$ cat src/rtl/instr_fetch_unit_pkg.sv
// Shared types for the instruction fetch unit: fetch FSM states, the NOP encoding
// and the opcode map used by the control FSM.
package instr_fetch_unit_pkg;

    typedef enum logic [1:0] {
        IDLE = 2'd0,
        ADDR = 2'd1,
        DATA = 2'd2
    } fetch_state_t;

    typedef enum logic [6:0] {
        RType        = 7'b0110011,
        IType_logic  = 7'b0010011,
        IType_load   = 7'b0000011,
        IType_jalr   = 7'b1100111,
        IType_system = 7'b1110011,
        SType        = 7'b0100011,
        BType        = 7'b1100011,
        UType_lui    = 7'b0110111,
        UType_auipc  = 7'b0010111,
        JType        = 7'b1101111
    } opcode_t;

    localparam logic [31:0] INSTR_NOP = 32'h0000_0013;

endpackage

$ cat src/rtl/instr_fetch_unit_if.sv
// Instruction memory request/response bus: valid/ready request channel plus a
// single-beat read data return.
interface instr_fetch_unit_if #(
    parameter int XLEN = 32
);
    logic            req;
    logic [XLEN-1:0] addr;
    logic            gnt;
    logic            rvalid;
    logic [31:0]     rdata;

    modport master (output req, addr, input gnt, rvalid, rdata);
    modport slave  (input req, addr, output gnt, rvalid, rdata);

endinterface

$ cat src/rtl/instr_fetch_unit.sv
// Multicycle fetch stage: owns PC/IR, fetches one word per fetch_req over imem.
// Optional macro FETCH_MISALIGN_CHECK_EN turns unaligned fetches into a misaligned pulse.
module instr_fetch_unit
    import instr_fetch_unit_pkg::*;
#(
    parameter int              XLEN     = 32,
    parameter logic [XLEN-1:0] RESET_PC = '0
) (
    input  logic                       clk,
    input  logic                       reset,
    input  logic                       fetch_req,
    input  logic                       pc_update,
    input  logic [XLEN-1:0]            pc_next,
    output logic [XLEN-1:0]            pc,
    output logic [XLEN-1:0]            old_pc,
    instr_fetch_unit_if.master         imem,
    output logic [31:0]                instr,
    output opcode_t                    opcode,
    output logic [4:0]                 rd,
    output logic [4:0]                 rs1,
    output logic [4:0]                 rs2,
    output logic [2:0]                 funct3,
    output logic [6:0]                 funct7,
    output logic                       instr_valid,
    output logic                       fetch_busy,
    output logic                       misaligned
);

    fetch_state_t    state, state_next;
    logic            start, accept, capture, fault;
    logic [XLEN-1:0] issue_pc;
    logic [XLEN-1:0] addr_q;

    // A fetch request seen while idle; it is either issued or rejected as a fault.
    assign start = (state == IDLE) & fetch_req;

`ifdef FETCH_MISALIGN_CHECK_EN
    assign fault = start & (pc[1:0] != 2'b00);

    always_ff @(posedge clk) begin
        if (reset) misaligned <= 1'b0;
        else       misaligned <= fault;
    end
`else
    assign fault      = 1'b0;
    assign misaligned = 1'b0;
`endif

    // NOTE: clocked state uses non-blocking assignments so every register samples
    // pre-edge values regardless of block ordering.
    always_ff @(posedge clk) begin
        if (reset) state <= IDLE;
        else       state <= state_next;
    end

    always_comb begin
        // NOTE: every output of this block gets a default first, so no path can
        // leave one unassigned and infer a latch.
        state_next = state;
        accept     = 1'b0;
        capture    = 1'b0;
        unique case (state)
            IDLE: begin
                if (start && !fault) begin
                    accept     = 1'b1;
                    state_next = ADDR;
                end
            end
            ADDR: begin
                if (imem.gnt) state_next = DATA;
            end
            DATA: begin
                if (imem.rvalid) begin
                    capture    = 1'b1;
                    state_next = IDLE;
                end
            end
            default: state_next = IDLE;
        endcase
    end

    // PC follows pc_update independently; the in-flight request keeps addr_q/issue_pc.
    always_ff @(posedge clk) begin
        if (reset) begin
            pc          <= RESET_PC;
            old_pc      <= RESET_PC;
            issue_pc    <= RESET_PC;
            addr_q      <= RESET_PC;
            instr       <= INSTR_NOP;
            instr_valid <= 1'b0;
        end else begin
            if (pc_update) pc <= pc_next;
            if (start) instr_valid <= 1'b0;
            if (accept) begin
                addr_q   <= {pc[XLEN-1:2], 2'b00};
                issue_pc <= pc;
            end
            if (capture) begin
                instr       <= imem.rdata;
                old_pc      <= issue_pc;
                instr_valid <= 1'b1;
            end
        end
    end

    assign imem.req   = (state == ADDR);
    assign imem.addr  = addr_q;
    assign fetch_busy = (state != IDLE) | start;

    assign opcode = opcode_t'(instr[6:0]);
    assign rd     = instr[11:7];
    assign funct3 = instr[14:12];
    assign rs1    = instr[19:15];
    assign rs2    = instr[24:20];
    assign funct7 = instr[31:25];

endmodule

$ cat src/flat_wrapper.sv
// flat-port wrapper written by rule: the top's interface ports become plain ports
module instr_fetch_unit_flat import instr_fetch_unit_pkg::*;
#(
    parameter int              XLEN     = 32,
    parameter logic [XLEN-1:0] RESET_PC = '0
)
  (clk, reset, fetch_req, pc_update, pc_next, pc, old_pc, instr, opcode, rd, rs1, rs2, funct3, funct7, instr_valid, fetch_busy, misaligned, imem_req, imem_addr, imem_gnt, imem_rvalid, imem_rdata);
  instr_fetch_unit_if #(.XLEN(XLEN)) imem_i ();
  input  logic clk;
  input  logic reset;
  input  logic fetch_req;
  input  logic pc_update;
  input  logic [XLEN-1:0] pc_next;
  output logic [XLEN-1:0] pc;
  output logic [XLEN-1:0] old_pc;
  output logic [31:0] instr;
  output opcode_t opcode;
  output logic [4:0] rd;
  output logic [4:0] rs1;
  output logic [4:0] rs2;
  output logic [2:0] funct3;
  output logic [6:0] funct7;
  output logic instr_valid;
  output logic fetch_busy;
  output logic misaligned;
  output wire logic [$bits(imem_i.req)-1:0] imem_req;
  output wire logic [$bits(imem_i.addr)-1:0] imem_addr;
  input wire logic [$bits(imem_i.gnt)-1:0] imem_gnt;
  input wire logic [$bits(imem_i.rvalid)-1:0] imem_rvalid;
  input wire logic [$bits(imem_i.rdata)-1:0] imem_rdata;
  assign imem_req = imem_i.req;
  assign imem_addr = imem_i.addr;
  assign imem_i.gnt = imem_gnt;
  assign imem_i.rvalid = imem_rvalid;
  assign imem_i.rdata = imem_rdata;
  instr_fetch_unit #(.XLEN(XLEN), .RESET_PC(RESET_PC)) u_core (.clk(clk), .reset(reset), .fetch_req(fetch_req), .pc_update(pc_update), .pc_next(pc_next), .pc(pc), .old_pc(old_pc), .imem(imem_i), .instr(instr), .opcode(opcode), .rd(rd), .rs1(rs1), .rs2(rs2), .funct3(funct3), .funct7(funct7), .instr_valid(instr_valid), .fetch_busy(fetch_busy), .misaligned(misaligned));
endmodule
$ cat config.mk
export PLATFORM = asap7
export DESIGN_NAME = instr_fetch_unit_flat
export DESIGN_NICKNAME = d
export VERILOG_FILES = /design/src/rtl/instr_fetch_unit_pkg.sv /design/src/rtl/instr_fetch_unit_if.sv /design/src/rtl/instr_fetch_unit.sv /design/src/flat_wrapper.sv
export SDC_FILE = /design/constraint.sdc
export NUM_CORES = 1
export LEC_CHECK = 0
export ABC_CLOCK_PERIOD_IN_PS = 297
export BUFFER_PORTS_ARGS = -buffer_cell BUFx4_ASAP7_75t_R
export CORE_MARGIN = 1.5
export CORE_UTILIZATION = 55
export CORNER = BC
export CTS_CLUSTER_SIZE = 8
export DETAILED_ROUTE_END_ITERATION = 8
export PLACE_DENSITY_LB_ADDON = 0.3
export SYNTH_ARGS = -nofsm -noshare
export SYNTH_HDL_FRONTEND = slang
export SYNTH_SLANG_ARGS = --single-unit
$ cat constraint.sdc
# times in ps, capacitances in fF
create_clock -name clk -period 297 [get_ports clk]
set_input_delay 59.4 -clock clk [delete_from_list [all_inputs] [get_ports clk]]
set_output_delay 59.4 -clock clk [all_outputs]
set_load 1 [all_outputs]
# Yosys cells after proc, flatten, opt, wreduce, memory -nomap -nowiden
# Index checks and enable logic that the tools add are counted.
[word_totals]
register_bits = 161
out_inout_bits = 164
[classes]
n_reduce_logical = 4
mux = 10
eq_ne = 5
n_bitwise = 2
[op_table]
columns = ["cell", "n"]
rows = [
  ["1-bit two-way mux", 6],
  ["2-bit two-way mux", 3],
  ["2-bit case mux with 3 select lines", 1],
  ["2-bit by 1-bit != test with 1-bit output (second input constant)", 2],
  ["2-bit nonzero test", 2],
  ["3-bit AND reduction", 1],
  ["2-bit by 1-bit == test with 1-bit output (second input constant)", 1],
  ["2-bit == test (second input constant)", 1],
  ["2-bit zero test", 1],
  ["2-bit != test (second input constant)", 1],
  ["1-bit bitwise AND", 1],
  ["1-bit bitwise OR", 1],
]

# Depth between registers and ports, before layout
# Gate-level depths: netlist of run 1.
[depth]
depth_word = 4
depth_mapped = 6

# Least setup slack after synthesis of run 1
# Ideal clock, no wire load.
[synth_timing]
kind = "reg2out"
start = "register u_core.state[1]"
end = "output port fetch_busy"
path_buffers = 2
path_stages_with_launch = 5
setup_slack_ps = 134.3
arrival_ps = 103.3
cell_sequence = "DFFHQNx1 BUFx6f BUFx2 INVx1 OR3x1"
[synth_via]
elab_chain_len = 3
word_cells_on_any_way = 4
[synth_rtl]
columns = ["item", "line", "source"]
rows = [
  ["start, declared", "instr_fetch_unit.sv:29", "fetch_state_t state, state_next;"],
  ["start signal, assigned", "instr_fetch_unit.sv:53", "else state <= state_next;"],
  ["2-bit zero test", "instr_fetch_unit.sv:35", "assign start = (state == IDLE) & fetch_req;"],
  ["1-bit bitwise AND", "instr_fetch_unit.sv:35", ""],
  ["1-bit bitwise OR (*)", "instr_fetch_unit.sv:108", "assign fetch_busy = (state != IDLE) | start;"],
  ["end, declared", "flat_wrapper.sv:24", "output logic fetch_busy;"],
]
# Every way passes the cells marked *; elsewhere a longest branch is shown, timed or not.

# Worst setup path after layout of run 1
# Same ends and word-level chain as after synthesis.

==> results of run 1 <==
==> worst max-delay path, stage by stage, from the launching register on <==
cell,delay (ps)
DFFHQNx2_ASAP7_75t_R,71
INVx1_ASAP7_75t_R,15
OR3x1_ASAP7_75t_R,22
BUFx4_ASAP7_75t_R,19
==> kinds of logic (layout without fill, tap and decap cells) <==
family,Yosys count,after routing
AOI/OAI and AO/OA,134,134
buffers and inverters,279,437
DFF,131,131
other,1,3
and+or+nand+nor,139,139
==> cell type report <==
class                           count  area, um2
Clock buffer                       31       6.50
Clock inverter                      1     0.0729
Fill cell                         741       37.8
Inverter                          165       7.23
Multi-Input combinational cell    273       27.9
Sequential cell                   131       38.2
Tap cell                           88       2.57
Tie cell                            3      0.131
Timing Repair Buffer              240       24.5
==> sequential cells by signal, indices dropped and copies added, names as in the netlist <==
name                flops
u_core.instr           32
u_core.pc              32
u_core.state            2
u_core.imem.addr        1
u_core.instr_valid      1
u_core.old_pc          32
u_core.issue_pc        31
==> Yosys cell counts, drive strengths merged <==
master,number
NAND2,68
BUF,114
INV,165
OA21,4
DFFHQN,131
TIELO,1
OR4,3
AOI21,2
NAND3,1
AO21,2
NOR2,1
AND3,1
AND2,1
OA211,126
OR3,64
==> how the worst max path moves through the flow <==
stage	start	to	slack (ps)
after CTS	u_core.state[1]	fetch_busy	47
after floorplan	u_core.state[1]	fetch_busy	134
after global routing	u_core.state[1]	fetch_busy	40
after global placement	reset	u_core.state[0]	88
after detailed placement	reset	u_core.state[0]	85
final	u_core.state[1]	fetch_busy	48
==> power by group through the flow <==
stage          logic [uW]  clock network, uW  registers [uW]
2_1_floorplan         174                  0             748
3_3_place_gp          256                  0             752
3_5_place_dp          259                  0             753
4_1_cts               261                883             734
5_1_grt               271                904             735
6_report              259                877             734
==> metrics by stage <==
stage / power (uW) / cells / hold WS (ps) / instance area, um2
finish: 1870 / 932 / 12.6 / 107
global route: 1910 / 932 / 10.2 / 107
CTS: 1880 / 932 / 10.8 / 107
detailed placement: 1010 / 900 / 50.0 / 101
global placement: 1010 / 900 / 49.2 / 101
floorplan: 922 / 686 / 46.8 / 82.6
==> layer usage <==
| layer | wire [um] | track usage, % |
|---|---|---|
| M5 | 97 | 3.85 |
| M3 | 847 | 18.2 |
| M6 | 0 | 0 |
| M4 | 251 | 5.46 |
| M2 | 711 | 21.6 |
| M7 | 0 | 0 |
==> qor_table.md, run 1 <==
| Result | Reported | Unit |
|---|---|---|
| Share of power burned in combinational logic | 13.8 | % |
| Starting density of the core | 56.9 | % |
| Synthesized netlist cell count | 684 | - |
| Biggest fanout along the worst timing path | 22 | - |
| Flop and latch count out of synthesis | 131 | - |
| Unrepaired setup endpoints after global routing | no | - |
| Reg2reg setup slack | 94 | ps |
| Final period demand of the worst path | 249 | ps |
| Final clock skew | 3.21 | ps |
| Post-cts resize count | 0 | - |
| Remaining number of nets flagged by the antenna check after routing | 0 | - |
| Worst Hold Endpoint | u_core.instr_valid | - |
| Tcrit/Tclk final | 84.0 | % |
| Root buffer selected by CTS | BUFx4_ASAP7_75t_R | - |
| Post-synthesis compound-gate area fraction | 18.8 | % |
| Area of the die | 232 | um2 |
| Reg power frac | 39.2 | % |
| GPL Wtd Cong | 0.573 | - |
| Hold path depth | 2 | - |
| Height of the chip | 15.2 | um |
| Simple-gate portion of the synthesized area | 15.0 | % |
| Capture instance of the worst register-to-register path | u_core.issue_pc[26] | - |
| Largest buffer count on any clock path | 2 | - |
| Number of clock sinks | 131 | - |
| Slew of the pin with the lowest slew margin | 128 | ps |
| Die width | 15.2 | um |
| Static Leak | 0.0741 | uW |
| Fraction of final layout cells with drive strength greater than 1 | 48.2 | % |
| Portion of synthesized cell area occupied by the leading cell type | 46.3 | % |
| Switching share of power | 21.3 | % |
| Overall overflow remaining after global route | 0 | - |
| Critical setup path kind | reg2out | - |
| Hpwl dp | 1460 | um |
| Number of vias in the routed layout | 6,097 | - |
| Number of buffers inserted by post-CTS setup repair | 0 | - |
| Setup-violating endpoint count in the final report | 0 | - |
| Wire length of the first global-routing pass | 2940 | um |
| Number of buffers added on ports | 230 | - |
| Run status | finished, final reports clean | - |
| Register clock-pin slew on the reported worst setup and hold paths | 11 | ps |
| Final worst-path setup slack | 47.5 | ps |
| Cell depth of the worst flop-to-flop path | 4 | - |
| Vias per std cell | 6.54 | - |
| Top library cells by usage in the layout, fill and taps aside | BUFx4_ASAP7_75t_R, INVx1_ASAP7_75t_R, DFFHQNx1_ASAP7_75t_R | - |
| CTS tree | built | - |
| First drt pass iteration count | 4 | - |
| Post-route DRC violation count | 0 | - |
| XOR/XNOR Fraction of Synth Area | 0 | % |
| Max-capacitance violation count | 0 | - |
| Count of unique library cells instantiated by Yosys | 20 | - |
| Share of the yosys chip area belonging to registers | 46.3 | % |
| Endpoint class of the critical path | primary output | - |
| Number of antenna diodes | 0 | - |
| Hold/Removal Path Class | in2reg | - |
| Critical path launch point type | flop | - |
| Layout overhead on the synthesized area | 29.9 | % |
| P per Cell Area | 17,400 | nW/um2 |
| Clock share of power | 46.9 | % |
| Maximum clock frequency | 4.01 | GHz |
| WL/cell | 2.05 | um |
| Clock latency on the worst-skew pair | 60 | ps |
| Total negative slack | 0 | ps |
| Combined area of all synthesized cells | 82.5 | um2 |
| Total clock buffers created by CTS | 17 | - |
| Share of synthesized cell area in full adder, half adder and majority cells | 0 | % |
| Worst vdd rail ir drop | 0.00621 | V |
| Area of the core | 145 | um2 |
| Final core utilization | 73.9 | % |
| Main combinational cell family by area after synthesis | buffers and inverters | - |
| Total global routing track utilization | 9.97 | % |
| Top post-synthesis cells by area | DFFHQNx1_ASAP7_75t_R, OA211x2_ASAP7_75t_R, INVx1_ASAP7_75t_R, BUFx2_ASAP7_75t_R, NAND2x1_ASAP7_75t_R | - |
| Power spent charging and discharging nets | 399 | uW |
| Cell Rows | 44 | - |
| Final wirelength | 1910 | um |
| Max-slew headroom | 60.1 | % |
| Final hold violation count | 0 | - |
| Mean instance size in the synthesized netlist | 0.121 | um2 |
| Startpoint of the most critical hold path | reset | - |
| Data arrival time of the critical path | 190 | ps |
| Most common cell after layout, fill and taps aside | BUFx4_ASAP7_75t_R | - |
| I/O pin total | 234 | - |
| Final number of max-transition violations | 0 | - |
| Worst endpoint required time | 238 | ps |
| Iteration-0 DRC Markers | 252 | - |
| Setup slack after placement | 84.6 | ps |
| Deepest level of the CTS H-tree | 4 | - |
| # nets final | 901 | - |
| Number of global-route vias before repair | 5,712 | - |
| Number of synthesis warnings | 1 | - |
| Cell type with the highest aggregate area in the netlist | DFFHQNx1_ASAP7_75t_R | - |
| Post-cts hold buffer count | 0 | - |
| Maximum number of pins on one net before global-route repair | 66 | - |
| Internal Pwr Total | 1470 | uW |
| Reg-to-reg critical path startpoint | u_core.state[1] | - |
Power figures use the tool's default switching activity.
==> run 2: changes to the inputs <==
Settings changed: ABC_CLOCK_PERIOD_IN_PS 297 to 230, CORE_UTILIZATION 55 to 51.
Clock period 297 ps to 230 ps, I/O delays scaled along.
==> qor_table.md, run 2 (synthesis gave the netlist of run 1 again) <==
| Result | Reported | Unit |
|---|---|---|
| Run status | finished, final reports clean | - |
| Final wirelength | 1890 | um |
| Kind of cell with the highest combined delay on the critical path | flip-flops | - |
| Tcrit/Tclk final | 96.7 | % |
| Iteration-0 DRC Markers | 175 | - |
| Worst vdd rail ir drop | 0.00694 | V |
| Biggest fanout along the worst timing path | 12 | - |
| Reg power frac | 41.6 | % |
| Hpwl dp | 1480 | um |
| Hold/Removal Path Class | in2reg | - |
| P per Cell Area | 21,300 | nW/um2 |
| Total clock buffers created by CTS | 17 | - |
| Worst endpoint required time | 184 | ps |
| Total negative slack | 0 | ps |
| Final core utilization | 67.8 | % |
| Layout fillers | 770 | - |
| Endpoint class of the critical path | primary output | - |
| Max-slew headroom | 66.0 | % |
| Clock latency on the worst-skew pair | 64 | ps |
| Critical path launch point type | flop | - |
| First drt pass iteration count | 4 | - |
| Number of vias in the routed layout | 6,150 | - |
| CTS tree | built | - |
| Final number of max-transition violations | 0 | - |
| Cell Rows | 46 | - |
| Slew of the pin with the lowest slew margin | 109 | ps |
| Share of power burned in combinational logic | 14.8 | % |
| Starting density of the core | 52.3 | % |
| Final hold violation count | 0 | - |
| Data arrival time of the critical path | 176 | ps |
| Static Leak | 0.0736 | uW |
| Final clock skew | 6.74 | ps |
| Wire length of the first global-routing pass | 2930 | um |
| Setup-violating endpoint count in the final report | 0 | - |
| Number of buffers added on ports | 230 | - |
| Height of the chip | 15.7 | um |
| Register clock-pin slew on the reported worst setup and hold paths | 12 | ps |
| Top library cells by usage in the layout, fill and taps aside | BUFx4_ASAP7_75t_R, INVx1_ASAP7_75t_R, DFFHQNx1_ASAP7_75t_R | - |
| Maximum clock frequency | 4.50 | GHz |
| Setup slack after placement | 46.3 | ps |
| Largest buffer count on any clock path | 2 | - |
| Maximum number of pins on one net before global-route repair | 65 | - |
| Deepest level of the CTS H-tree | 4 | - |
| Die width | 15.7 | um |
| Clock share of power | 43.7 | % |
| Area of the die | 247 | um2 |
| Switching share of power | 22.7 | % |
| Post-route DRC violation count | 0 | - |
| GPL Wtd Cong | 0.571 | - |
| Power spent charging and discharging nets | 518 | uW |
| # nets final | 906 | - |
| Max-capacitance violation count | 0 | - |
| Fraction of final layout cells with drive strength greater than 1 | 48.6 | % |
| Unrepaired setup endpoints after global routing | no | - |
| Critical setup path kind | reg2out | - |
| Final worst-path setup slack | 7.70 | ps |
| Final period demand of the worst path | 222 | ps |
| Remaining number of nets flagged by the antenna check after routing | 0 | - |
| Total global routing track utilization | 9.21 | % |
| CP Buf/Inv Count | 2 | - |
| Root buffer selected by CTS | BUFx4_ASAP7_75t_R | - |
| Internal Pwr Total | 1760 | uW |
| Critical Path Max Stage Delay | 61 | ps |
| I/O pin total | 234 | - |
| Layout overhead on the synthesized area | 29.5 | % |
| Number of antenna diodes | 0 | - |
| Slowest CP cell | DFFHQNx2_ASAP7_75t_R | - |
| Cells traversed along the worst timing path | INVx1, OR3x1, BUFx4 | - |
| Most common cell after layout, fill and taps aside | BUFx4_ASAP7_75t_R | - |
| Overall overflow remaining after global route | 0 | - |
| Number of global-route vias before repair | 5,689 | - |
| Total power of the final layout | 2280 | uW |
| Vias per std cell | 6.54 | - |
| Largest regs | u_core.instr x32, u_core.old_pc x32, u_core.pc x32 | - |
| Number of clock sinks | 131 | - |
| WL/cell | 2.01 | um |
| Area of the core | 158 | um2 |
## run 2: cell count changes in the layout (fill, tap and decap cells not counted)
cell | previous run | this run
INVx5_ASAP7_75t_R | 0 | 1
BUFx12_ASAP7_75t_R | 5 | 4
BUFx2_ASAP7_75t_R | 1 | 3
INVx3_ASAP7_75t_R | 1 | 3
DFFHQNx1_ASAP7_75t_R | 130 | 129
DFFHQNx2_ASAP7_75t_R | 1 | 2
BUFx3_ASAP7_75t_R | 7 | 10
BUFx24_ASAP7_75t_R | 3 | 1
## run 2: stage by stage
stage / instance area, um2 / cells / hold WS, ps
floorplan: 82.6 / 686 / 40.7
global route: 107 / 941 / 8.81
CTS: 107 / 941 / 8.77
global placement: 101 / 907 / 48.6
finish: 107 / 941 / 11.5
detailed placement: 101 / 907 / 49.1
## run 2: routing by layer
layer | wire, um | GRT usage, % | vias up
M7 | 0 | 0 | -
M6 | 0 | 0 | 0
M5 | 86 | 3.04 | 0
M4 | 218 | 4.45 | 115
M3 | 856 | 17.4 | 473
M2 | 732 | 20.2 | 3146
M1 | - | - | 2416
## run 2: worst min-delay path: cells and delay by family
family,cells,cell delay [ps]
compound gates,1,16
buf+inv,2,20
## run 2: area by class of cell
type | count | area, um2 | area share [%]
Sequential cell | 131 | 38.2 | 35.8
Tap cell | 92 | 2.68 | 2.51
Tie cell | 3 | 0.131 | 0.123
Clock inverter | 4 | 0.321 | 0.300
Multi-Input combinational cell | 273 | 27.9 | 26.1
Clock buffer | 28 | 5.35 | 5.01
Timing Repair Buffer | 245 | 25.0 | 23.4
Inverter | 165 | 7.23 | 6.77
## run 2: path summary, 6_finish.rpt
path / cells past startpoint / startpoint / endpoint / slack (ps)
min reg2reg: 2 / u_core.instr_valid / u_core.instr_valid / 50
max reg2reg: 4 / u_core.state[0] / u_core.old_pc[7] / 51
max: 3 / u_core.state[1] / fetch_busy / 8
min: 3 / imem_gnt / u_core.state[0] / 12
## run 2: timing repair
item | CTS | global route
pin swaps | 0 | 0
hold endpoints to repair | 1 | 0
endpoints found under the setup margin | 1 | 2
gates resized for setup | 0 | 1
hold buffers | 1 | 0
setup buffers | 1 | 0
## run 2: power groups by stage
stage | Combinational [uW] | Sequential (uW) | Clock, uW
floorplan | 224 | 966 | 0
global placement | 331 | 971 | 0
CTS | 338 | 947 | 1000
finish | 336 | 947 | 995
global route | 351 | 948 | 1030
detailed placement | 335 | 972 | 0
==> run 3: changes to the inputs <==
Settings changed: CORE_MARGIN 1.5 to 3.
==> qor_table.md, run 3 (synthesis gave the netlist of run 1 again) <==
| Result | Reported | Unit |
|---|---|---|
| Number of buffers added on ports | 230 | - |
| Final worst-path setup slack | 11.2 | ps |
| Root buffer selected by CTS | BUFx4_ASAP7_75t_R | - |
| Final instance area | 106 | um2 |
| Hold/Removal Path Class | in2reg | - |
| Max-slew headroom | 45.4 | % |
| Most common cell after layout, fill and taps aside | BUFx4_ASAP7_75t_R | - |
| Final hold violation count | 0 | - |
| Data arrival time of the critical path | 173 | ps |
| Cell Rows | 46 | - |
| I/O pin total | 234 | - |
| Number of clock sinks | 131 | - |
| Endpoint class of the critical path | primary output | - |
| Grt M4 use | 6.26 | % |
| WL/cell | 2.41 | um |
| Hold path depth | 3 | - |
| Top library cells by usage in the layout, fill and taps aside | BUFx4_ASAP7_75t_R, INVx1_ASAP7_75t_R, DFFHQNx1_ASAP7_75t_R | - |
| Height of the chip | 18.7 | um |
| Area of the core | 158 | um2 |
| Starting density of the core | 52.3 | % |
| # nets final | 903 | - |
| Final period demand of the worst path | 219 | ps |
| Share of power burned in combinational logic | 15.6 | % |
| Reg-to-reg critical path startpoint | u_core.state[0] | - |
| Max-capacitance violation count | 0 | - |
| Total global routing track utilization | 7.58 | % |
| Cell depth of the worst flop-to-flop path | 4 | - |
| M2 layer usage reported by global route | 14.8 | % |
| CP Buf/Inv Count | 2 | - |
| Layout fillers | 824 | - |
| Reg power frac | 43.5 | % |
| GPL Wtd Cong | 0.571 | - |
| Critical setup path kind | reg2out | - |
| Capture instance of the worst register-to-register path | u_core.old_pc[7] | - |
| Run status | finished, final reports clean | - |
| Maximum clock frequency | 4.57 | GHz |
| Slowest CP cell | DFFHQNx2_ASAP7_75t_R | - |
| Clock latency on the worst-skew pair | 61 | ps |
| Number of antenna diodes | 0 | - |
| Setup-violating endpoint count in the final report | 0 | - |
| Final number of max-transition violations | 0 | - |
| Total clock buffers created by CTS | 17 | - |
| Tcrit/Tclk final | 95.1 | % |
| Critical path launch point type | flop | - |
| Reg2reg setup slack | 54 | ps |
| Static Leak | 0.0726 | uW |
| Slew of the pin with the lowest slew margin | 175 | ps |
| Largest buffer count on any clock path | 2 | - |
| Worst Hold Endpoint | u_core.instr_valid | - |
| Hpwl dp | 1810 | um |
| Post-route DRC violation count | 0 | - |
| Number of global-route vias before repair | 5,626 | - |
| Vias per std cell | 6.61 | - |
| Maximum number of pins on one net before global-route repair | 99 | - |
| Worst vdd rail ir drop | 0.00704 | V |
| Fraction of final layout cells with drive strength greater than 1 | 48.3 | % |
| Final clock skew | 3.53 | ps |
| Iteration-0 DRC Markers | 172 | - |
| M3 capacity usage during global routing | 13.1 | % |
| Number of vias in the routed layout | 6,189 | - |
| Layout overhead on the synthesized area | 28.4 | % |
| Largest regs | u_core.instr x32, u_core.old_pc x32, u_core.pc x32 | - |
| Final wirelength | 2260 | um |
| Deepest level of the CTS H-tree | 4 | - |
| Wire length of the first global-routing pass | 3280 | um |
| Overall overflow remaining after global route | 0 | - |
| Unrepaired setup endpoints after global routing | no | - |
| CTS tree | built | - |
| Power spent charging and discharging nets | 496 | uW |
| Setup slack after placement | 50.4 | ps |
| Clock share of power | 40.8 | % |
| First drt pass iteration count | 4 | - |
| Kind of cell with the highest combined delay on the critical path | flip-flops | - |
| Worst endpoint required time | 184 | ps |
| Cells traversed along the worst timing path | INVx1, OR3x1, BUFx4 | - |
| Die width | 18.7 | um |
| Critical Path Max Stage Delay | 53 | ps |
| Register clock-pin slew on the reported worst setup and hold paths | 10 | ps |
| P per Cell Area | 20,500 | nW/um2 |
| Remaining number of nets flagged by the antenna check after routing | 0 | - |
| Switching share of power | 22.8 | % |
| Area of the die | 350 | um2 |
| Startpoint of the most critical hold path | reset | - |
| Biggest fanout along the worst timing path | 7 | - |
| Total negative slack | 0 | ps |
| Area of placed instances | 101 | um2 |
| Internal Pwr Total | 1680 | uW |
| Most used routing layer in global routing | M2 | - |
-- run 3: layer usage --
| metal | routed length, um | vias up |
|---|---|---|
| M7 | 0 | - |
| M6 | 0 | 0 |
| M5 | 175 | 0 |
| M4 | 399 | 129 |
| M3 | 910 | 460 |
| M2 | 773 | 3192 |
| M1 | - | 2408 |
-- run 3: worst register-to-register path, stage by stage, from the launching register on --
cell and delay [ps]:
DFFHQNx2_ASAP7_75t_R 54, NAND2x2_ASAP7_75t_R 20, BUFx3_ASAP7_75t_R 38, OR3x1_ASAP7_75t_R 35, OA211x2_ASAP7_75t_R 19
-- run 3: worst max path at each step --
stage | from | end | cells past startpoint
finish | u_core.state[0] | fetch_busy | 3
global route | u_core.state[0] | fetch_busy | 3
CTS | u_core.state[0] | fetch_busy | 3
detailed placement | imem_rvalid | u_core.old_pc[2] | 5
global placement | imem_rvalid | u_core.old_pc[7] | 5
floorplan | u_core.state[0] | u_core.issue_pc[10] | 5
-- run 3: repair_timing --
item,4_1_cts,5_1_grt
resized for setup,0,1
hold buffers,1,0
hold endpoints to repair,1,0
setup buffers,0,0
endpoints found under the setup margin,0,1
-- run 3: power groups by stage --
| stage | registers, uW | logic, uW | clock network, uW |
|---|---|---|---|
| floorplan | 966 | 224 | 0 |
| finish | 946 | 340 | 887 |
| CTS | 947 | 343 | 899 |
| detailed placement | 971 | 341 | 0 |
| global route | 948 | 357 | 926 |
| global placement | 970 | 337 | 0 |
-- run 3: cell type report --
type / count / area (um2) / share of cell area (%)
Clock buffer: 28 / 4.83 / 4.56
Multi-Input combinational cell: 273 / 27.9 / 26.4
Tie cell: 3 / 0.131 / 0.124
Inverter: 165 / 7.23 / 6.83
Sequential cell: 131 / 38.2 / 36.1
Timing Repair Buffer: 242 / 24.7 / 23.4
Tap cell: 92 / 2.68 / 2.53
Clock inverter: 2 / 0.146 / 0.138
-- run 3: stage by stage --
step	hold WS [ps]	cells	total power (uW)	util (%)
2_1_floorplan	40.7	686	1190	-
3_3_place_gp	48.9	905	1310	64.0
3_5_place_dp	48.3	905	1310	64.0
4_1_cts	10.9	936	2190	67.2
5_1_grt	9.94	936	2230	67.2
6_report	12.5	936	2170	67.2
